<file path="config.mk">
export PLATFORM = asap7
export DESIGN_NAME = shallow_fifo_stream_reader
export DESIGN_NICKNAME = d
export VERILOG_FILES = /design/src/rtl/shallow_fifo_stream_reader.sv
export SDC_FILE = /design/constraint.sdc
export NUM_CORES = 1
export LEC_CHECK = 0
export ABC_AREA = 1
export BUFFER_PORTS_ARGS = -buffer_cell BUFx3_ASAP7_75t_R
export CAP_MARGIN = 0
export CORE_UTILIZATION = 30
export CORNER = WC
export DETAILED_ROUTE_END_ITERATION = 8
export GPL_TIMING_DRIVEN = 1
export MAX_ROUTING_LAYER = M5
export PLACE_DENSITY = 0.59
export SETUP_SLACK_MARGIN = 10.0
export SLEW_MARGIN = 20
export SYNTH_ARGS = -nofsm -noshare
export SYNTH_HDL_FRONTEND = slang
export SYNTH_SLANG_ARGS = --single-unit
export TNS_END_PERCENT = 50
</file>
<file path="constraint.sdc">
# times in ps, capacitances in fF
create_clock -name clk -period 1120 [get_ports clk]
set_input_delay 56 -clock clk [delete_from_list [all_inputs] [get_ports clk]]
set_output_delay 56 -clock clk [all_outputs]
set_load 10 [all_outputs]
</file>
<file path="src/rtl/shallow_fifo_stream_reader.sv">
// shallow_fifo_stream_reader
// Drains a shallow synchronous FIFO through its combinational-read head port
// and presents the words on a registered valid/ready stream. A two-entry
// output buffer keeps full throughput while keeping m_ready out of the
// fifo_rd_en path: the pop strobe depends only on registered occupancy and
// the FIFO flags.
module shallow_fifo_stream_reader #(
    parameter int DATA_WIDTH = 8,
    parameter int CNT_WIDTH  = 16
) (
    input  logic                  clk,
    input  logic                  rst,
    input  logic                  flush,
    output logic                  fifo_rd_en,
    input  logic [DATA_WIDTH-1:0] fifo_rd_data,
    input  logic                  fifo_empty,
    output logic                  m_valid,
    input  logic                  m_ready,
    output logic [DATA_WIDTH-1:0] m_data,
    output logic [1:0]            buf_count,
    output logic [CNT_WIDTH-1:0]  xfer_count
);

    // Buffer occupancy doubles as the control state.
    typedef enum logic [1:0] {
        OCC_EMPTY = 2'd0,
        OCC_ONE   = 2'd1,
        OCC_TWO   = 2'd2
    } occ_t;

    occ_t                  occ_r;
    occ_t                  occ_next_s;
    logic [DATA_WIDTH-1:0] slot0_r;
    logic [DATA_WIDTH-1:0] slot1_r;
    logic [DATA_WIDTH-1:0] slot0_next_s;
    logic [DATA_WIDTH-1:0] slot1_next_s;
    logic                  valid_r;
    logic                  valid_next_s;
    logic [CNT_WIDTH-1:0]  xfer_r;
    logic                  push_s;
    logic                  pop_s;

    // A beat leaves when the registered valid meets the consumer's ready.
    assign pop_s = valid_r & m_ready;

    // Pop the FIFO only when room is guaranteed from registered occupancy
    // alone; rst and flush both suppress the strobe.
    assign push_s = ~rst & ~flush & ~fifo_empty & (occ_r != OCC_TWO);

    assign fifo_rd_en = push_s;
    assign m_valid    = valid_r;
    assign m_data     = slot0_r;
    assign buf_count  = occ_r;
    assign xfer_count = xfer_r;

    // Next-state and slot update rules; slot0 is always the head word.
    always_comb begin
        occ_next_s   = occ_r;
        slot0_next_s = slot0_r;
        slot1_next_s = slot1_r;
        if (flush) begin
            // Buffered words are discarded; slot contents become don't-care.
            occ_next_s = OCC_EMPTY;
        end else begin
            case (occ_r)
                OCC_EMPTY: begin
                    if (push_s) begin
                        slot0_next_s = fifo_rd_data;
                        occ_next_s   = OCC_ONE;
                    end else begin
                        occ_next_s = OCC_EMPTY;
                    end
                end
                OCC_ONE: begin
                    if (push_s && pop_s) begin
                        // Head leaves and the new word takes its place.
                        slot0_next_s = fifo_rd_data;
                        occ_next_s   = OCC_ONE;
                    end else if (push_s) begin
                        slot1_next_s = fifo_rd_data;
                        occ_next_s   = OCC_TWO;
                    end else if (pop_s) begin
                        occ_next_s = OCC_EMPTY;
                    end else begin
                        occ_next_s = OCC_ONE;
                    end
                end
                OCC_TWO: begin
                    // push_s is structurally 0 here.
                    if (pop_s) begin
                        slot0_next_s = slot1_r;
                        occ_next_s   = OCC_ONE;
                    end else begin
                        occ_next_s = OCC_TWO;
                    end
                end
                default: begin
                    occ_next_s = OCC_EMPTY;
                end
            endcase
        end
        valid_next_s = (occ_next_s != OCC_EMPTY);
    end

    // Occupancy, valid flag and slot registers.
    always_ff @(posedge clk or posedge rst) begin
        if (rst) begin
            occ_r   <= OCC_EMPTY;
            valid_r <= 1'b0;
            slot0_r <= {DATA_WIDTH{1'b0}};
            slot1_r <= {DATA_WIDTH{1'b0}};
        end else begin
            occ_r   <= occ_next_s;
            valid_r <= valid_next_s;
            slot0_r <= slot0_next_s;
            slot1_r <= slot1_next_s;
        end
    end

    // Completed-transfer counter; flush does not cancel a pop in its cycle.
    always_ff @(posedge clk or posedge rst) begin
        if (rst) begin
            xfer_r <= {CNT_WIDTH{1'b0}};
        end else if (pop_s) begin
            xfer_r <= xfer_r + CNT_WIDTH'(1);
        end else begin
            xfer_r <= xfer_r;
        end
    end

endmodule

</file>
<file path="asap7_excerpts/config.mk">
# Excerpt of asap7/config.mk
# A value set with ?= is a default, which the design's own settings replace.
export DONT_USE_CELLS          = *x1p*_ASAP7* *xp*_ASAP7*
export DONT_USE_CELLS          += SDF* ICG*
export MIN_ROUTING_LAYER       ?= M2
export MIN_CLK_ROUTING_LAYER   ?= M4
export MAX_ROUTING_LAYER       ?= M7
</file>
<file path="asap7_excerpts/tech.lef">
# Excerpt of asap7/lef/asap7_tech_1x_201209.lef
LAYER M2
  TYPE ROUTING ;
  DIRECTION HORIZONTAL ;
  WIDTH 0.018 ;
  PITCH 0.045 0.036 ;
END M2
LAYER M3
  TYPE ROUTING ;
  DIRECTION VERTICAL ;
  PITCH 0.036 ;
  WIDTH 0.018 ;
END M3
LAYER M4
  TYPE ROUTING ;
  DIRECTION HORIZONTAL ;
  PITCH 0.048 ;
  WIDTH 0.024 ;
END M4
LAYER M5
  TYPE ROUTING ;
  DIRECTION VERTICAL ;
  PITCH 0.048 ;
  WIDTH 0.024 ;
END M5
LAYER M6
  TYPE ROUTING ;
  DIRECTION HORIZONTAL ;
  PITCH 0.064 ;
  WIDTH 0.032 ;
END M6
LAYER M7
  TYPE ROUTING ;
  DIRECTION VERTICAL ;
  PITCH 0.064 ;
  WIDTH 0.032 ;
  TYPE ROUTING ;
  DIRECTION VERTICAL ;
END M7
# Excerpt of asap7/lef/asap7sc7p5t_28_R_1x_220121a.lef
SITE asap7sc7p5t
  CLASS CORE ;
  SIZE 0.054 BY 0.270 ;
END asap7sc7p5t
</file>
<file path="asap7_excerpts/setRC.tcl">
# Excerpt of asap7/setRC.tcl
# kohm/um and fF/um, for estimates until the routed wires are extracted.
set_layer_rc -layer M2 -resistance 4.62311E-02 -capacitance 1.84542E-01
set_layer_rc -layer M3 -resistance 3.63251E-02 -capacitance 1.53955E-01
set_layer_rc -layer M4 -resistance 2.03083E-02 -capacitance 1.89434E-01
set_layer_rc -layer M5 -resistance 1.93005E-02 -capacitance 1.71593E-01
set_layer_rc -layer M6 -resistance 1.18619E-02 -capacitance 1.76146E-01
set_layer_rc -layer M7 -resistance 1.25311E-02 -capacitance 1.47030E-01
set_wire_rc -signal -resistance 3.23151E-02 -capacitance 1.73323E-01
set_wire_rc -clock -resistance 5.13971E-02 -capacitance 1.44549E-01
</file>
<file path="asap7_excerpts/cells.lib">
/* An excerpt, not the whole library; the values are those that the flow read. It holds, for a
   selection of cell families, the type with the most total area after synthesis of run 1. It also
   covers part of the worst setup path after layout of run 1. Delay tables are given for some arcs
   of that path, cut to the rows and columns near its slews and loads. The other tables are samples,
   cut to their first index points. All files have the units and conditions of the first. Other
   cells, attributes and tables are omitted. */
/* asap7/lib/NLDM/asap7sc7p5t_INVBUF_RVT_SS_nldm_220122.lib.gz */
library (asap7sc7p5t_INVBUF_RVT_SS_nldm_211120) {
  delay_model : table_lookup;
  capacitive_load_unit (1,ff);
  leakage_power_unit : "1pW";
  time_unit : "1ps";
  voltage_unit : "1V";
  input_threshold_pct_fall : 50;
  input_threshold_pct_rise : 50;
  nom_temperature : 100;
  nom_voltage : 0.63;
  output_threshold_pct_fall : 50;
  output_threshold_pct_rise : 50;
  slew_lower_threshold_pct_fall : 10;
  slew_lower_threshold_pct_rise : 10;
  slew_upper_threshold_pct_fall : 90;
  slew_upper_threshold_pct_rise : 90;
  operating_conditions (PVT_0P63V_100C) {
    process : 1;
    temperature : 100;
    voltage : 0.63;
  }
  lu_table_template (delay_template_7x7_x1) {
    variable_1 : input_net_transition;
    variable_2 : total_output_net_capacitance;
  }
  cell (BUFx3_ASAP7_75t_R) {
    area : 0.08748;
    pin (Y) {
      direction : output;
      function : "A";
      timing () {
        related_pin : "A";
        timing_sense : positive_unate;
        timing_type : combinational;
        cell_rise (delay_template_7x7_x1) {
          index_1 ("10, 20, 40");
          index_2 ("5.76, 11.52");
          values ( \
            "33.8478, 46.5008", \
            "37.5719, 50.2205", \
            "44.2903, 56.9299" \
          );
        }
      }
    }
    pin (A) {
      direction : input;
      capacitance : 0.587707;
      rise_capacitance : 0.587656;
      fall_capacitance : 0.587707;
    }
  }
  cell (INVx4_ASAP7_75t_R) {
    area : 0.08748;
    pin (Y) {
      direction : output;
      function : "!A";
      timing () {
        related_pin : "A";
        timing_sense : negative_unate;
        timing_type : combinational;
        cell_fall (delay_template_7x7_x1) {
          index_1 ("80, 160");
          index_2 ("2.88, 5.76");
          values ( \
            "23.169, 31.2518", \
            "31.1597, 42.3885" \
          );
        }
      }
    }
    pin (A) {
      direction : input;
      capacitance : 2.17094;
      rise_capacitance : 2.17094;
      fall_capacitance : 2.16903;
    }
  }
}
/* asap7/lib/NLDM/asap7sc7p5t_SEQ_RVT_SS_nldm_220123.lib */
library (asap7sc7p5t_SEQ_RVT_SS_nldm_220123) {
  lu_table_template (delay_template_7x7) {
    variable_1 : input_net_transition;
    variable_2 : total_output_net_capacitance;
  }
  power_lut_template (passive_power_template_7x1) {
    variable_1 : input_transition_time;
  }
  cell (DFFASRHQNx1_ASAP7_75t_R) {
    area : 0.37908;
    leakage_power () {
      value : 4004.39;
    }
    pin (QN) {
      direction : output;
      function : "IQN";
      timing () {
        related_pin : "CLK";
        timing_sense : non_unate;
        timing_type : rising_edge;
        cell_rise (delay_template_7x7) {
          index_1 ("40, 80");
          index_2 ("2.88, 5.76");
          values ( \
            "109.524, 131.846", \
            "120.426, 142.748" \
          );
        }
      }
    }
    pin (CLK) {
      direction : input;
      capacitance : 0.433982;
      rise_capacitance : 0.433982;
      fall_capacitance : 0.433396;
      internal_power () {
        when : "(!D * !RESETN * !SETN * !QN)";
        rise_power (passive_power_template_7x1) {
          index_1 ("5, 10");
          values ( \
            "0.212268, 0.210696" \
          );
        }
      }
    }
    pin (D) {
      direction : input;
      capacitance : 0.527811;
      rise_capacitance : 0.527811;
      fall_capacitance : 0.521693;
    }
    pin (RESETN) {
      direction : input;
      capacitance : 0.704025;
      rise_capacitance : 0.704025;
      fall_capacitance : 0.701066;
    }
    pin (SETN) {
      direction : input;
      capacitance : 1.02641;
      rise_capacitance : 1.02641;
      fall_capacitance : 1.0259;
    }
    ff (IQN,IQNN) {
      clear : "!SETN";
      clocked_on : "CLK";
      next_state : "!D";
      preset : "!RESETN";
    }
  }
}
/* asap7/lib/NLDM/asap7sc7p5t_SIMPLE_RVT_SS_nldm_211120.lib.gz */
library (asap7sc7p5t_SIMPLE_RVT_SS_nldm_211120) {
  lu_table_template (delay_template_7x7_x1) {
    variable_1 : input_net_transition;
    variable_2 : total_output_net_capacitance;
  }
  power_lut_template (power_template_7x7_x1) {
    variable_1 : input_transition_time;
    variable_2 : total_output_net_capacitance;
  }
  cell (AND2x4_ASAP7_75t_R) {
    area : 0.1458;
    pin (Y) {
      direction : output;
      function : "(A * B)";
      timing () {
        related_pin : "A";
        timing_sense : positive_unate;
        timing_type : combinational;
        cell_rise (delay_template_7x7_x1) {
          index_1 ("40, 80, 160");
          index_2 ("2.88, 5.76, 11.52");
          values ( \
            "36.2145, 41.8296, 51.7108", \
            "43.5079, 49.3034, 59.4126", \
            "53.7755, 59.8472, 70.2144" \
          );
        }
      }
    }
    pin (A) {
      direction : input;
      capacitance : 0.952813;
      rise_capacitance : 0.952813;
      fall_capacitance : 0.933266;
    }
    pin (B) {
      direction : input;
      capacitance : 0.914873;
      rise_capacitance : 0.914334;
      fall_capacitance : 0.914873;
    }
  }
  cell (NAND2x2_ASAP7_75t_R) {
    area : 0.1458;
    pin (Y) {
      direction : output;
      function : "(!A) + (!B)";
      timing () {
        related_pin : "B";
        timing_sense : negative_unate;
        timing_type : combinational;
        cell_rise (delay_template_7x7_x1) {
          index_1 ("20, 40");
          index_2 ("11.52, 23.04, 46.08");
          values ( \
            "50.7864, 87.796, 161.614", \
            "58.0699, 95.0399, 168.9" \
          );
        }
      }
    }
    pin (A) {
      direction : input;
      capacitance : 1.79122;
      rise_capacitance : 1.79122;
      fall_capacitance : 1.73033;
    }
    pin (B) {
      direction : input;
      capacitance : 1.91095;
      rise_capacitance : 1.91095;
      fall_capacitance : 1.90864;
    }
  }
  cell (NAND3x1_ASAP7_75t_R) {
    area : 0.16038;
    leakage_power () {
      value : 1108.92;
    }
    pin (Y) {
      direction : output;
      function : "(!A) + (!B) + (!C)";
    }
    pin (A) {
      direction : input;
      capacitance : 1.2053;
      rise_capacitance : 1.2042;
      fall_capacitance : 1.2053;
    }
    pin (B) {
      direction : input;
      capacitance : 1.17111;
      rise_capacitance : 1.17111;
      fall_capacitance : 1.12726;
    }
    pin (C) {
      direction : input;
      capacitance : 1.11928;
      rise_capacitance : 1.11928;
      fall_capacitance : 1.06684;
    }
  }
  cell (NOR2x1_ASAP7_75t_R) {
    area : 0.08748;
    leakage_power () {
      value : 1352.53;
    }
    pin (Y) {
      direction : output;
      function : "(!A * !B)";
      internal_power () {
        related_pin : "B";
        rise_power (power_template_7x7_x1) {
          index_1 ("5, 10");
          index_2 ("0.72, 1.44, 2.88");
          values ( \
            "0.179063, 0.181669, 0.1831", \
            "0.174262, 0.177388, 0.180003" \
          );
        }
      }
    }
    pin (A) {
      direction : input;
      capacitance : 0.940205;
      rise_capacitance : 0.913092;
      fall_capacitance : 0.940205;
    }
    pin (B) {
      direction : input;
      capacitance : 0.955654;
      rise_capacitance : 0.955654;
      fall_capacitance : 0.953931;
    }
  }
}
</file>
* Yosys cells after proc, flatten, opt, wreduce, memory -nomap -nowiden
Index checks and enable logic that the tools add are counted.
** Storage, ports and cells
- Bits in read-only memories :: 0
- Register bits :: 35
- Latch bits :: 0
- Memories :: 0
- RAM bits :: 0
- Input bits :: 13
** Operators by class
- Reduce and logical (&&, ||, !) cells :: 6
- Mux-type cells :: 11
- Order comparisons :: 0
- $add $sub $neg :: 1
- Div/mod/pow operators :: 0
- Multiply operators :: 0
- Eq/ne operators :: 6
- Shift-type cells :: 0
- Bitwise logic cells :: 8
** Operators with widths (number)
- $mux 8 :: 3
- $pmux 8 s3 :: 1
- $add 16x1->16 const B :: 1
- $mux 2 :: 4
- $ne 2x2->1 const B :: 4
- $pmux 2 s3 :: 1
- $reduce_and 5->1 :: 1
- $and 1x1->1 :: 4
- $not 1->1 :: 4
- $reduce_and 4->1 :: 1
- $reduce_bool 3->1 :: 1
- $eq 2x1->1 const B :: 1
- $eq 2x2->1 const B :: 1
- $logic_not 2->1 :: 1
- $mux 1 :: 2
- $reduce_bool 2->1 :: 1
- $logic_and 1x1->1 :: 1

* Logic depth before layout (Yosys ltp)
Gate-level depths: netlist of run 1.
- Word-level depth :: 9
- Gate-level depth with buffers :: 7
- Depth with buffers taken out :: 7

* Least setup slack after synthesis of run 1
OpenSTA, ideal clock, no wires.
- Path type :: register to register
- Start :: register occ_r[0] (netlist: buf_count[0])
- End :: register valid_r (netlist: m_valid)
- Setup slack :: 684.8 ps
- Required time :: 1082.5 ps
- Arrival :: 397.7 ps
- Stages on the path, launching flop included :: 8
- Period minus slack after synthesis :: 435.2 ps
- Cell sequence :: DFFASRHQNx1 > INVx1 > NAND2x1 > AOI21x1 > AND2x6 > BUFx12f > NOR2x2 > OAI21x1
** Between the ends
- Longest elaborated chain between the ends :: 7
** Ends and longest elaborated chain
- start, declared :: RTL line 31 : occ_t occ_r;
- start signal, assigned :: RTL line 113 : occ_r <= occ_next_s;
- $ne 2x2->1 :: RTL line 48 : assign push_s = ~rst & ~flush & ~fifo_empty & (occ_r != OCC_TWO);
- $and 1x1->1 :: RTL line 48
- $mux 2 / $logic_and 1x1->1 (equally long branches) :: RTL line 79, 75
- $mux 2 :: RTL line 75 : if (push_s && pop_s) begin
- $pmux 2 s3 * :: RTL line 65 : case (occ_r)
- $mux 2 * :: RTL line 61 : if (flush) begin
- $reduce_bool 2->1 * :: RTL line 102 : valid_next_s = (occ_next_s != OCC_EMPTY);
- named net valid_next_s :: RTL line 38 : logic valid_next_s;
- end signal, assigned :: RTL line 114 : valid_r <= valid_next_s;
- end, declared :: RTL line 37 : logic valid_r;
Mark *: on every way through the listed nets, which the timed path passes. The rest lies on a longest branch.
A chain may end at the register's enable or synchronous reset.

* Worst setup path after layout of run 1
- Start :: register occ_r[1] (netlist: buf_count[1])
- End :: output port fifo_rd_en
** Between the ends
- Longest elaborated chain between the ends :: 2
** Ends and longest elaborated chain
- $ne 2x2->1 :: RTL line 48
- $and 1x1->1 :: RTL line 48
- end, declared :: RTL line 14 : output logic fifo_rd_en,
Every way passes these cells.

* Use of the excerpt's cells after synthesis of run 1
** Cells by type
- DFFASRHQNx1 :: number 35, area 13.268 sq um
- NOR2x1 :: number 35, area 3.062 sq um
- NAND3x1 :: number 11, area 1.764 sq um
- AND2x4 :: number 2, area 0.292 sq um
- NAND2x2 :: number 1, area 0.146 sq um
- BUFx3 :: number 1, area 0.087 sq um
- INVx4 :: number 1, area 0.087 sq um
- types not in the excerpt (19) :: number 103, area 9.448 sq um
- all cells :: number 189, area 28.154 sq um

* Worst setup path after layout of run 1, arc by arc
With extracted wires. A load is pins plus wire; the timer also models wire resistance, so a delay can differ from the table's value at that load.
** Start of the path
- Path type :: register to output
- Launch clock arrival :: 76.3 ps
** Arc by arc
- DFFASRHQNx1 :: timing arc CLK -> QN, edge in and out rise -> rise, input wire delay 0.0 ps, slew at the input 48.6 ps, load 5.07 fF, arc delay 128.8 ps, output arrival 205.1 ps
- INVx4 :: timing arc A -> Y, edge in and out rise -> fall, input wire delay 0.1 ps, slew at the input 94.6 ps, load 3.64 fF, arc delay 26.8 ps, output arrival 232.0 ps
- NAND2x2 :: timing arc B -> Y, edge in and out fall -> rise, input wire delay 0.2 ps, slew at the input 30.0 ps, load 16.09 fF, arc delay 68.4 ps, output arrival 300.6 ps
- AND2x4 :: timing arc A -> Y, edge in and out rise -> rise, input wire delay 0.8 ps, slew at the input 135.9 ps, load 1.66 fF, arc delay 48.1 ps, output arrival 349.5 ps
- BUFx3 :: timing arc A -> Y, edge in and out rise -> rise, input wire delay 0.1 ps, slew at the input 17.1 ps, load 10.52 fF, arc delay 45.8 ps, output arrival 395.4 ps
** End of the path
- Arrival :: 397.4 ps
- Required time :: 1064.0 ps
- Setup slack :: 666.6 ps

==> flow_summary_export.csv, run 1 <==
group,metric,value,unit
critical_path,worstSetupStartpointType,"register",
timing,skew,7.370,ps
yosys,ys_seq_area_frac,0.4713,
timing,min_period,453.4,ps
critical_path,max_stage_delay,129,ps
die,dieArea,136.6,um^2
timing,final.setup.worst_slack,666.6,ps
routing,postRouteAntennaNets,0,
die,io-pin-count,41,
global_route,first_global_vias,1716,
critical_path,crit_family,"flip-flops",
critical_path,worst_setup_path_end_kind,"primary output",
cts,worstSkewPairLatency,77,ps
yosys,yosysTopAreaCell,"DFFASRHQNx1",
yosys,yosys-top-cells-area,"DFFASRHQNx1 47%, NOR2x1 11%, NAND3x1 6.3%",
cts,cts_setup_buffers,0,
cts,cts_htree_levels,2,
global_route,overflow,0,
placement,place_hpwl,380.9,um
cts,cts_resized,0,
power,peakVddDrop,0.7145,mV
placement,pre_cts_ws,708.1,ps
worst_hold_path,hold_class,"input port to async pin",
status,status,"complete, no violations",
critical_path,path_max_fanout,19,
die,core-area,90.83,um^2
layout,drive_gt1_frac,0.3071,
routing,viasPerCell,5.126,
timing,rsz0062_at_grt,"no",
timing,final-max-slew-violation-count,0,
yosys,synthDistinctLibCells,26,
yosys,syn-mean-instance-area,0.1490,um^2
critical_path,cp_slowest_cell,"DFFASRHQNx1",
die,die_h,11.69,um
routing,dr.pass1.iters,4,
routing,drtIter0Drc,36,
cts,cts.sinks,35,
yosys,synth_top_area_frac,0.4713,
yosys,syn_area,28.15,um^2
layout,n_antenna_cell,0,
global_route,grtUsageTotal,0.05934,
critical_path,critPathArrivalTime,397,ps
cts,clk_path_buf_depth,2,
yosys,ys_warn_count,1,
yosys,synth_seq_cells,35,
critical_path,crit_chain,"INVx4 > NAND2x2 > AND2x4 > BUFx3",
yosys,syn_inst,189,
critical_path,crit_required,1064,ps
timing,finalHoldViolations,0,
timing,max_slew.worst_pin.slew,140.7,ps
cts,cts_inserted_buffers,5,
global_route,grt_max_degree,36,
routing,routed_wl,478,um
routing,wire_per_inst,1.366,um
die,fp-row-count,35,
placement,gp_congestion,0.5311,
cts,cts-root-buf,"BUFx2",
placement,place_area,34.77,um^2
cts,cts_tree,"done",
timing,max_freq,2205,MHz
routing,drc,0,
layout,utilization,0.4040,
power,powerDensity,2797,nW/um^2
layout,areaGrowthSynthToFinish,30.35,%
cts,clkSlewWorstSetupHoldPaths,49,ps
routing,num_vias,1794,
run,maxCapViolCount,0,
timing,fin_crit_sh,0.4049,
cts,cts_hold_buf,4,
placement,place.port_buffers,40,
power,p_leak,372.9,nW
timing,setup_viol,0,
layout,fin_area,36.70,um^2
power,power,0.1027,mW
critical_path,worstSetupPathType,"register to primary output",
timing,tns,0,ps
die,start_util,0.3100,
global_route,grt_pass1_wl,791,um
die,die_w,11.69,um
layout,final_nets,292,
critical_path,path_buf_inv,2,
timing,slew_headroom,0.5602,
area by class of cell:
class	instances	area, um^2
multi-input combinational	116	12.86
tap	70	2.041
clock buffer	8	0.7873
timing repair buffer	52	4.636
tie	35	1.531
fill	469	54.14
inverter	34	1.575
sequential	35	13.27
placed cells by master, fill, tap and decap left out:
cell type    instances
INVx1               30
AOI21x1              6
BUFx3               40
OR2x2                1
NAND2x2              1
AND3x1               3
NAND2x1              9
INVx2                3
AND2x2               2
BUFx8                2
AND2x4               2
DFFASRHQNx1         35
OA21x2               1
TIEHIx1             35
NAND3x1             11
AO21x1              16
AO21x2               1
BUFx2               16
NOR2x2               2
XOR2x2              11
OAI21x1             10
AND4x1               1
BUFx10               2
NOR2x1              35
INVx4                1
NOR3x1               3
AND2x6               1
routing by layer:
layer	vias up	GRT usage	wire length, um
M1	726	-	-
M2	953	0.09189	186
M3	80	0.09089	230
M4	35	0.01833	28
M5	0	0.02204	31
M6	0	-	0
M7	-	-	0
per-stage QoR:
stage / std cells / hold WS, ps
final: 350 / 8.945
after global routing: 350 / 3.128
after detailed placement: 330 / 82.08
after global placement: 330 / 82.33
after CTS: 342 / 0.04769
after floorplan: 223 / 66.59
state kept, by name (all words and copies together) (netlist names):
name,cells
buf_count,2
xfer_count,16
slot1_r,8
m_valid,1
m_data,8
worst paths after layout:
kind | from | end | slack (ps) | cells past startpoint
max in group asynchronous | rst | slot1_r[1] | 989 | 5
hold reg to reg | m_data[4] | m_data[4] | 82 | 1
hold / removal | rst | xfer_count[6] | 9 | 3
setup reg to reg | buf_count[1] | m_data[3] | 705 | 6
setup / recovery | buf_count[1] | fifo_rd_en | 667 | 4
min in group clk | flush | m_valid | 14 | 3
worst reg2reg max path, delay by kind of cell, from the launching register on:
kind / cells / stage delay, ps
AO/OA/AOI/OAI: 2 / 63
buffers and inverters: 1 / 28
flip-flops: 1 / 134
AND/OR/NAND/NOR: 3 / 161
synthesized netlist by cell type:
master / count
OA21x2: 1
NAND2x2: 1
BUFx12f: 1
AO21x2: 1
OAI21x1: 10
AND2x2: 2
INVx4: 1
INVx2: 2
AOI21x1: 6
NOR3x1: 3
AND2x6: 1
NAND2x1: 9
INVx1: 31
NOR2x1: 35
NAND3x1: 11
BUFx3: 1
AND4x1: 1
TIEHIx1: 1
BUFx2: 1
XOR2x2: 11
AND3x1: 3
AO21x1: 16
OR2x2: 1
DFFASRHQNx1: 35
AND2x4: 2
NOR2x2: 2
power breakdown:
part / internal [mW] / total (mW) / switching [mW]
combinational: 0.0154 / 0.0442 / 0.0285
sequential: 0.0346 / 0.0404 / 0.00563
clock: 0.00891 / 0.0181 / 0.00921
cells by family after synthesis:
family / share of synthesized area
flops: 0.4713
other cells: 0.001554
xor+xnor: 0.06266
buf+inv: 0.07043
compound gates: 0.1233
simple gates: 0.2708
Power figures use the tool's default switching activity.
==> run 2, diff against run 1 <==
Settings changed: ABC_AREA 1 to 0, PLACE_DENSITY 0.59 to 0.61.
Clock period 1120 ps to 370 ps, I/O delays scaled along.
==> run 2 against run 1 <==
The flow now finishes with violations (setup timing). Count of clock-buffer cells in the layout stayed put. Largest cell class unchanged. Clock power grew to 2.8 times the previous value. First-iteration DRC count decreased by 14%.
==> flow_summary_export.csv, run 2 <==
group,metric,value,unit
yosys,syn_area,26.75,um^2
global_route,grt_pass1_wl,880,um
cts,cts_tree,"done",
die,core-area,86.26,um^2
yosys,synth_top_area_frac,0.4959,
placement,placedCellCount,341,
yosys,synthFlopType,"DFFASRHQNx1",
run,maxCapViolCount,0,
timing,whs,10.80,ps
die,die_w,11.44,um
timing,setup_viol,11,
critical_path,cp_slowest_cell,"DFFASRHQNx1",
layout,areaGrowthSynthToFinish,41.15,%
die,io-pin-count,41,
power,power,0.3721,mW
status,violations,"setup timing",
yosys,yosysTopAreaCell,"DFFASRHQNx1",
yosys,ys_seq_area_frac,0.4959,
critical_path,path_max_fanout,8,
layout,drive_gt1_frac,0.4079,
layout,final_nets,316,
layout,n_antenna_cell,0,
yosys,synth_seq_cells,35,
yosys,synth_commonest_cells,"37 x INVx1, 35 x DFFASRHQNx1, 19 x AO21x1, 14 x AND3x1, 13 x OAI21x1",
placement,place_area,34.85,um^2
cts,worstSkewPairLatency,77,ps
timing,slew_headroom,0.5285,
yosys,ys_warn_count,1,
critical_path,critPathArrivalTime,448,ps
timing,final.setup.worst_slack,-26.66,ps
timing,skew,7.576,ps
global_route,grtUsageTotal,0.06592,
yosys,syn-mean-instance-area,0.1454,um^2
die,fp-row-count,34,
global_route,grt_max_degree,36,
die,dieArea,130.9,um^2
status,status,"finished with violations",
global_route,overflow,0,
die,start_util,0.3102,
critical_path,worstSetupPathType,"register to register",
layout,largest_reg_flops,16,
yosys,synth.most_common_cell,"INVx1",
layout,final_cell_mix,"44 x BUFx3, 43 x BUFx2, 35 x INVx1, 35 x DFFASRHQNx1, 35 x TIEHIx1",
timing,fin_crit_sh,1.072,
routing,drtIter0Drc,31,
critical_path,crit_chain,"OR5x1 > OR4x2 > OR3x1 > XNOR2x2",
power,powerDensity,9855,nW/um^2
cts,cts-root-buf,"BUFx2",
routing,routed_wl,518,um
critical_path,max_stage_delay,100,ps
yosys,yosys-top-cells-area,"DFFASRHQNx1 50%, XNOR2x2 7.2%, AO21x1 6.2%",
cts,clkSlewWorstSetupHoldPaths,50,ps
routing,wl_m2,199,um
yosys,synthArstFlopShare,1.000,
routing,postRouteAntennaNets,0,
timing,tns,-168.6,ps
routing,viasPerCell,5.409,
placement,gp_congestion,0.5283,
worst_hold_path,hold_class,"input port to register",
routing,wire_per_inst,1.392,um
cts,clk_path_buf_depth,2,
power,peakVddDrop,3.462,mV
timing,final-max-slew-violation-count,0,
cts,cts_htree_levels,2,
timing,max_freq,2521,MHz
layout,utilization,0.4378,
layout,final_common_cell,"BUFx3",
timing,finalHoldViolations,0,
cts,cts.sinks,35,
placement,pre_cts_ws,-32.30,ps
routing,num_vias,2012,
placement,place_hpwl,407.2,um
routing,dr.pass1.iters,3,
power,p_leak,368.6,nW
placement,place.port_buffers,40,
routing,dr_wl_m3,268,um
routing,dr_wl_m4,21,um
cts,cts_inserted_buffers,5,
die,die_h,11.44,um
critical_path,worstSetupStartpointType,"register",
critical_path,worst_setup_path_end_kind,"register",
routing,drc,0,
timing,rsz0062_at_grt,"yes",
layout,fin_cells,372,
yosys,syn_inst,184,
layout,n_fill_cell,480,
timing,max_slew.worst_pin.slew,150.9,ps
timing,min_period,396.7,ps
layout,fin_area,37.76,um^2
yosys,synthDistinctLibCells,26,
global_route,first_global_vias,1973,
critical_path,crit_required,422,ps
==> run 2: final timing paths <==
path / startpoint / endpoint / slack, ps / cells past startpoint
max: xfer_count[2] / xfer_count[13] / -27 / 4
min reg2reg: slot1_r[2] / slot1_r[2] / 82 / 1
max reg2reg: xfer_count[2] / xfer_count[13] / -27 / 4
max in group asynchronous: rst / slot1_r[4] / 202 / 7
min: fifo_rd_data[7] / m_data[7] / 11 / 5
min in group asynchronous: rst / xfer_count[1] / 29 / 5
==> run 2: layout make-up <==
cell class,instances,area (um^2),area share
sequential,35,13.27,0.3514
multi-input combinational,104,11.45,0.3031
timing repair buffer,84,7.115,0.1884
tap,68,1.983,0.05251
inverter,38,1.706,0.04517
tie,35,1.531,0.04054
clock buffer,8,0.7144,0.01892
==> run 2: critical path, delay by kind of cell, from the launching register on <==
family / cells / cell delay (ps)
DFF: 1 / 100
and+or+nand+nor: 3 / 225
xor gates and xnor gates: 1 / 47
==> run 2: cells by family (layout without fill, tap and decap cells) <==
family / after synthesis / after routing / synth area share
AOI/OAI and AO/OA: 45 / 45 / 0.1798
buffers and inverters: 44 / 130 / 0.08174
DFF: 35 / 35 / 0.4959
and+or+nand+nor: 45 / 45 / 0.1559
xor gates and xnor gates: 14 / 14 / 0.08501
other: 1 / 35 / 0.001635
==> run 2: what timing repair did <==
action	4_1_cts	5_1_grt
pin swaps	8	3
hold buffers	14	3
setup buffers	3	1
hold endpoints to repair	33	11
gates resized for setup	8	3
setup endpoints to repair	18	16
==> run 2: report_power, final <==
part           leakage (nW)  internal, mW  switching (mW)
logic                   271        0.0734           0.120
clock network          10.8        0.0237          0.0278
registers              86.8         0.113          0.0138
==> run 2: layer usage <==
layer / vias to the layer above / part of all wire / track usage
M2: 1103 / 0.38 / 0.1032
M4: 36 / 0.041 / 0.01292
M3: 77 / 0.52 / 0.1051
M1: 796 / - / -
M6: 0 / 0 / -
M7: - / 0 / -
M5: 0 / 0.056 / 0.02581
==> run 3, diff against run 2 <==
Settings changed: CELL_PAD_IN_SITES_DETAIL_PLACEMENT set to 0, CELL_PAD_IN_SITES_GLOBAL_PLACEMENT set to 1, PLACE_DENSITY 0.61 to 0.71.
==> run 3 against run 2 <==
The run still ends with setup timing unresolved. Critical path type unchanged. Critical path depth unchanged. Sequential power about the same. Global-route usage grew 0.16 points.
==> flow_summary_export.csv, run 3 (synthesis gave the netlist of run 2 again) <==
group,metric,value,unit
status,status,"finished with violations",
status,violations,"setup timing",
placement,pre_cts_ws,-42.63,ps
layout,areaGrowthSynthToFinish,42.84,%
cts,clk_path_buf_depth,2,
timing,max_slew.worst_pin.slew,106.7,ps
timing,fin_crit_sh,1.081,
global_route,overflow,0,
cts,cts_htree_levels,2,
cts,cts_inserted_buffers,5,
global_route,grtUsagem3,0.1026,
routing,wire_per_inst,1.441,um
routing,drtIter0Drc,70,
placement,place_hpwl,397,um
routing,routed_wl,539,um
power,p_int,0.2160,mW
run,maxCapViolCount,0,
layout,n_antenna_cell,0,
worst_hold_path,hold_class,"input port to async pin",
routing,num_vias,1999,
cts,clkSlewWorstSetupHoldPaths,50,ps
layout,final_nets,319,
die,fp-row-count,34,
die,start_util,0.3102,
global_route,grt_use_m4,0.01232,
timing,slew_headroom,0.6667,
global_route,grt_pass1_wl,885,um
routing,postRouteAntennaNets,0,
layout,utilization,0.4430,
die,core-area,86.26,um^2
layout,drive_gt1_frac,0.4118,
layout,multi_input_area,11.61,um^2
power,p_sw_frac,0.4293,
power,p_leak,378.7,nW
critical_path,crit_chain,"OR5x1 > OR4x2 > OR3x1 > XNOR2x2",
timing,finalHoldViolations,0,
global_route,grtUsageTotal,0.06752,
timing,rsz0062_at_grt,"yes",
power,powerDensity,9923,nW/um^2
layout,final_common_cell,"BUFx3",
placement,placedCellCount,340,
timing,max_freq,2500,MHz
timing,setup_viol,8,
die,io-pin-count,41,
placement,place.port_buffers,40,
routing,dr.pass1.iters,2,
cts,cts-root-buf,"BUFx2",
global_route,grt.m2_usage,0.1116,
power,combPwrFrac,0.520,
cts,cts.sinks,35,
critical_path,cp_slowest_cell,"DFFASRHQNx1",
timing,final.setup.worst_slack,-29.99,ps
timing,tns,-156.5,ps
power,clockPowerShare,0.144,
critical_path,crit_required,421,ps
critical_path,worstSetupPathType,"register to register",
timing,min_period,400.0,ps
timing,final-max-slew-violation-count,0,
critical_path,max_stage_delay,102,ps
cts,worstSkewPairLatency,77,ps
global_route,grt_max_degree,36,
die,die_w,11.44,um
layout,fin_cells,374,
cts,cts_tree,"done",
layout,n_fill_cell,476,
routing,viasPerCell,5.345,
timing,whs,5.132,ps
power,peakVddDrop,2.738,mV
die,die_h,11.44,um
critical_path,path_max_fanout,5,
die,dieArea,130.9,um^2
layout,ff_latch_area,13.27,um^2
critical_path,worst_setup_path_end_kind,"register",
global_route,first_global_vias,1899,
layout,largest_reg_flops,16,
global_route,grt-busiest-layer,"M2",
critical_path,critPathArrivalTime,451,ps
power,p_sw,0.1628,mW
critical_path,worstSetupStartpointType,"register",
power,power_frac_seq,0.336,
layout,final_cell_mix,"47 x BUFx3, 39 x BUFx2, 35 x INVx1, 35 x DFFASRHQNx1, 35 x TIEHIx1",
timing,skew,7.796,ps
routing,drc,0,
placement,gp_congestion,0.5417,
[run 3: cell types whose count changed in the layout (fill, tap and decap cells not counted)]
| cell | before | now |
|---|---|---|
| BUFx3 | 44 | 47 |
| BUFx8 | 0 | 1 |
| NAND2x2 | 2 | 3 |
| OR4x1 | 1 | 2 |
| BUFx2 | 43 | 39 |
| NAND2x1 | 2 | 1 |
| BUFx6f | 3 | 4 |
[run 3: layout make-up]
cell class | count | share of cell area
multi-input combinational | 105 | 0.3037
sequential | 35 | 0.3472
clock buffer | 7 | 0.01946
timing repair buffer | 86 | 0.1931
tap | 68 | 0.05189
tie | 35 | 0.04006
inverter | 38 | 0.04464
[run 3: final timing paths]
path                                  endpoint  slack [ps]  cells after the start       startpoint
worst min register to register      slot1_r[4]          81                      1       slot1_r[4]
max in group asynchronous           slot1_r[1]         228                      6              rst
worst min-delay path             xfer_count[9]           5                      4              rst
min in group clk                     m_data[6]          10                      5  fifo_rd_data[6]
worst max register to register  xfer_count[13]         -30                      4    xfer_count[6]
worst max-delay path            xfer_count[13]         -30                      4    xfer_count[6]
[run 3: critical path: cells and delay by family, from the launching register on]
family	cells	cell delay, ps
simple gates	3	227
flops	1	102
xor+xnor	1	46
[run 3: per-layer routing]
| layer | wire length [um] | part of all wire | vias up |
|---|---|---|---|
| M1 | - | - | 805 |
| M2 | 217 | 0.40 | 1075 |
| M3 | 262 | 0.49 | 83 |
| M4 | 27 | 0.050 | 36 |
| M5 | 32 | 0.059 | 0 |
| M6 | 0 | 0 | 0 |
| M7 | 0 | 0 | - |
[run 3: repair_timing]
| action | in CTS | in global routing |
|---|---|---|
| hold buffers | 14 | 2 |
| setup endpoints to repair | 21 | 23 |
| setup buffers | 4 | 4 |
| hold endpoints to repair | 27 | 11 |
| pin swaps | 12 | 11 |
| gates resized for setup | 11 | 5 |
| gates cloned | 1 | 0 |
[run 3: power by group through the flow]
| stage | clock network, mW | registers (mW) | logic [mW] |
|---|---|---|---|
| after floorplan | 0 | 0.133 | 0.133 |
| after global placement | 0 | 0.129 | 0.188 |
| after detailed placement | 0 | 0.129 | 0.189 |
| after CTS | 0.0562 | 0.127 | 0.194 |
| after global routing | 0.0586 | 0.129 | 0.205 |
| final | 0.0546 | 0.127 | 0.197 |
[run 3: through the flow]
step,area (um^2),total power [mW]
after floorplan,28.30,0.2666
after global placement,34.79,0.3171
after detailed placement,34.79,0.3182
after CTS,37.32,0.3777
after global routing,38.21,0.3925
final,38.21,0.3792
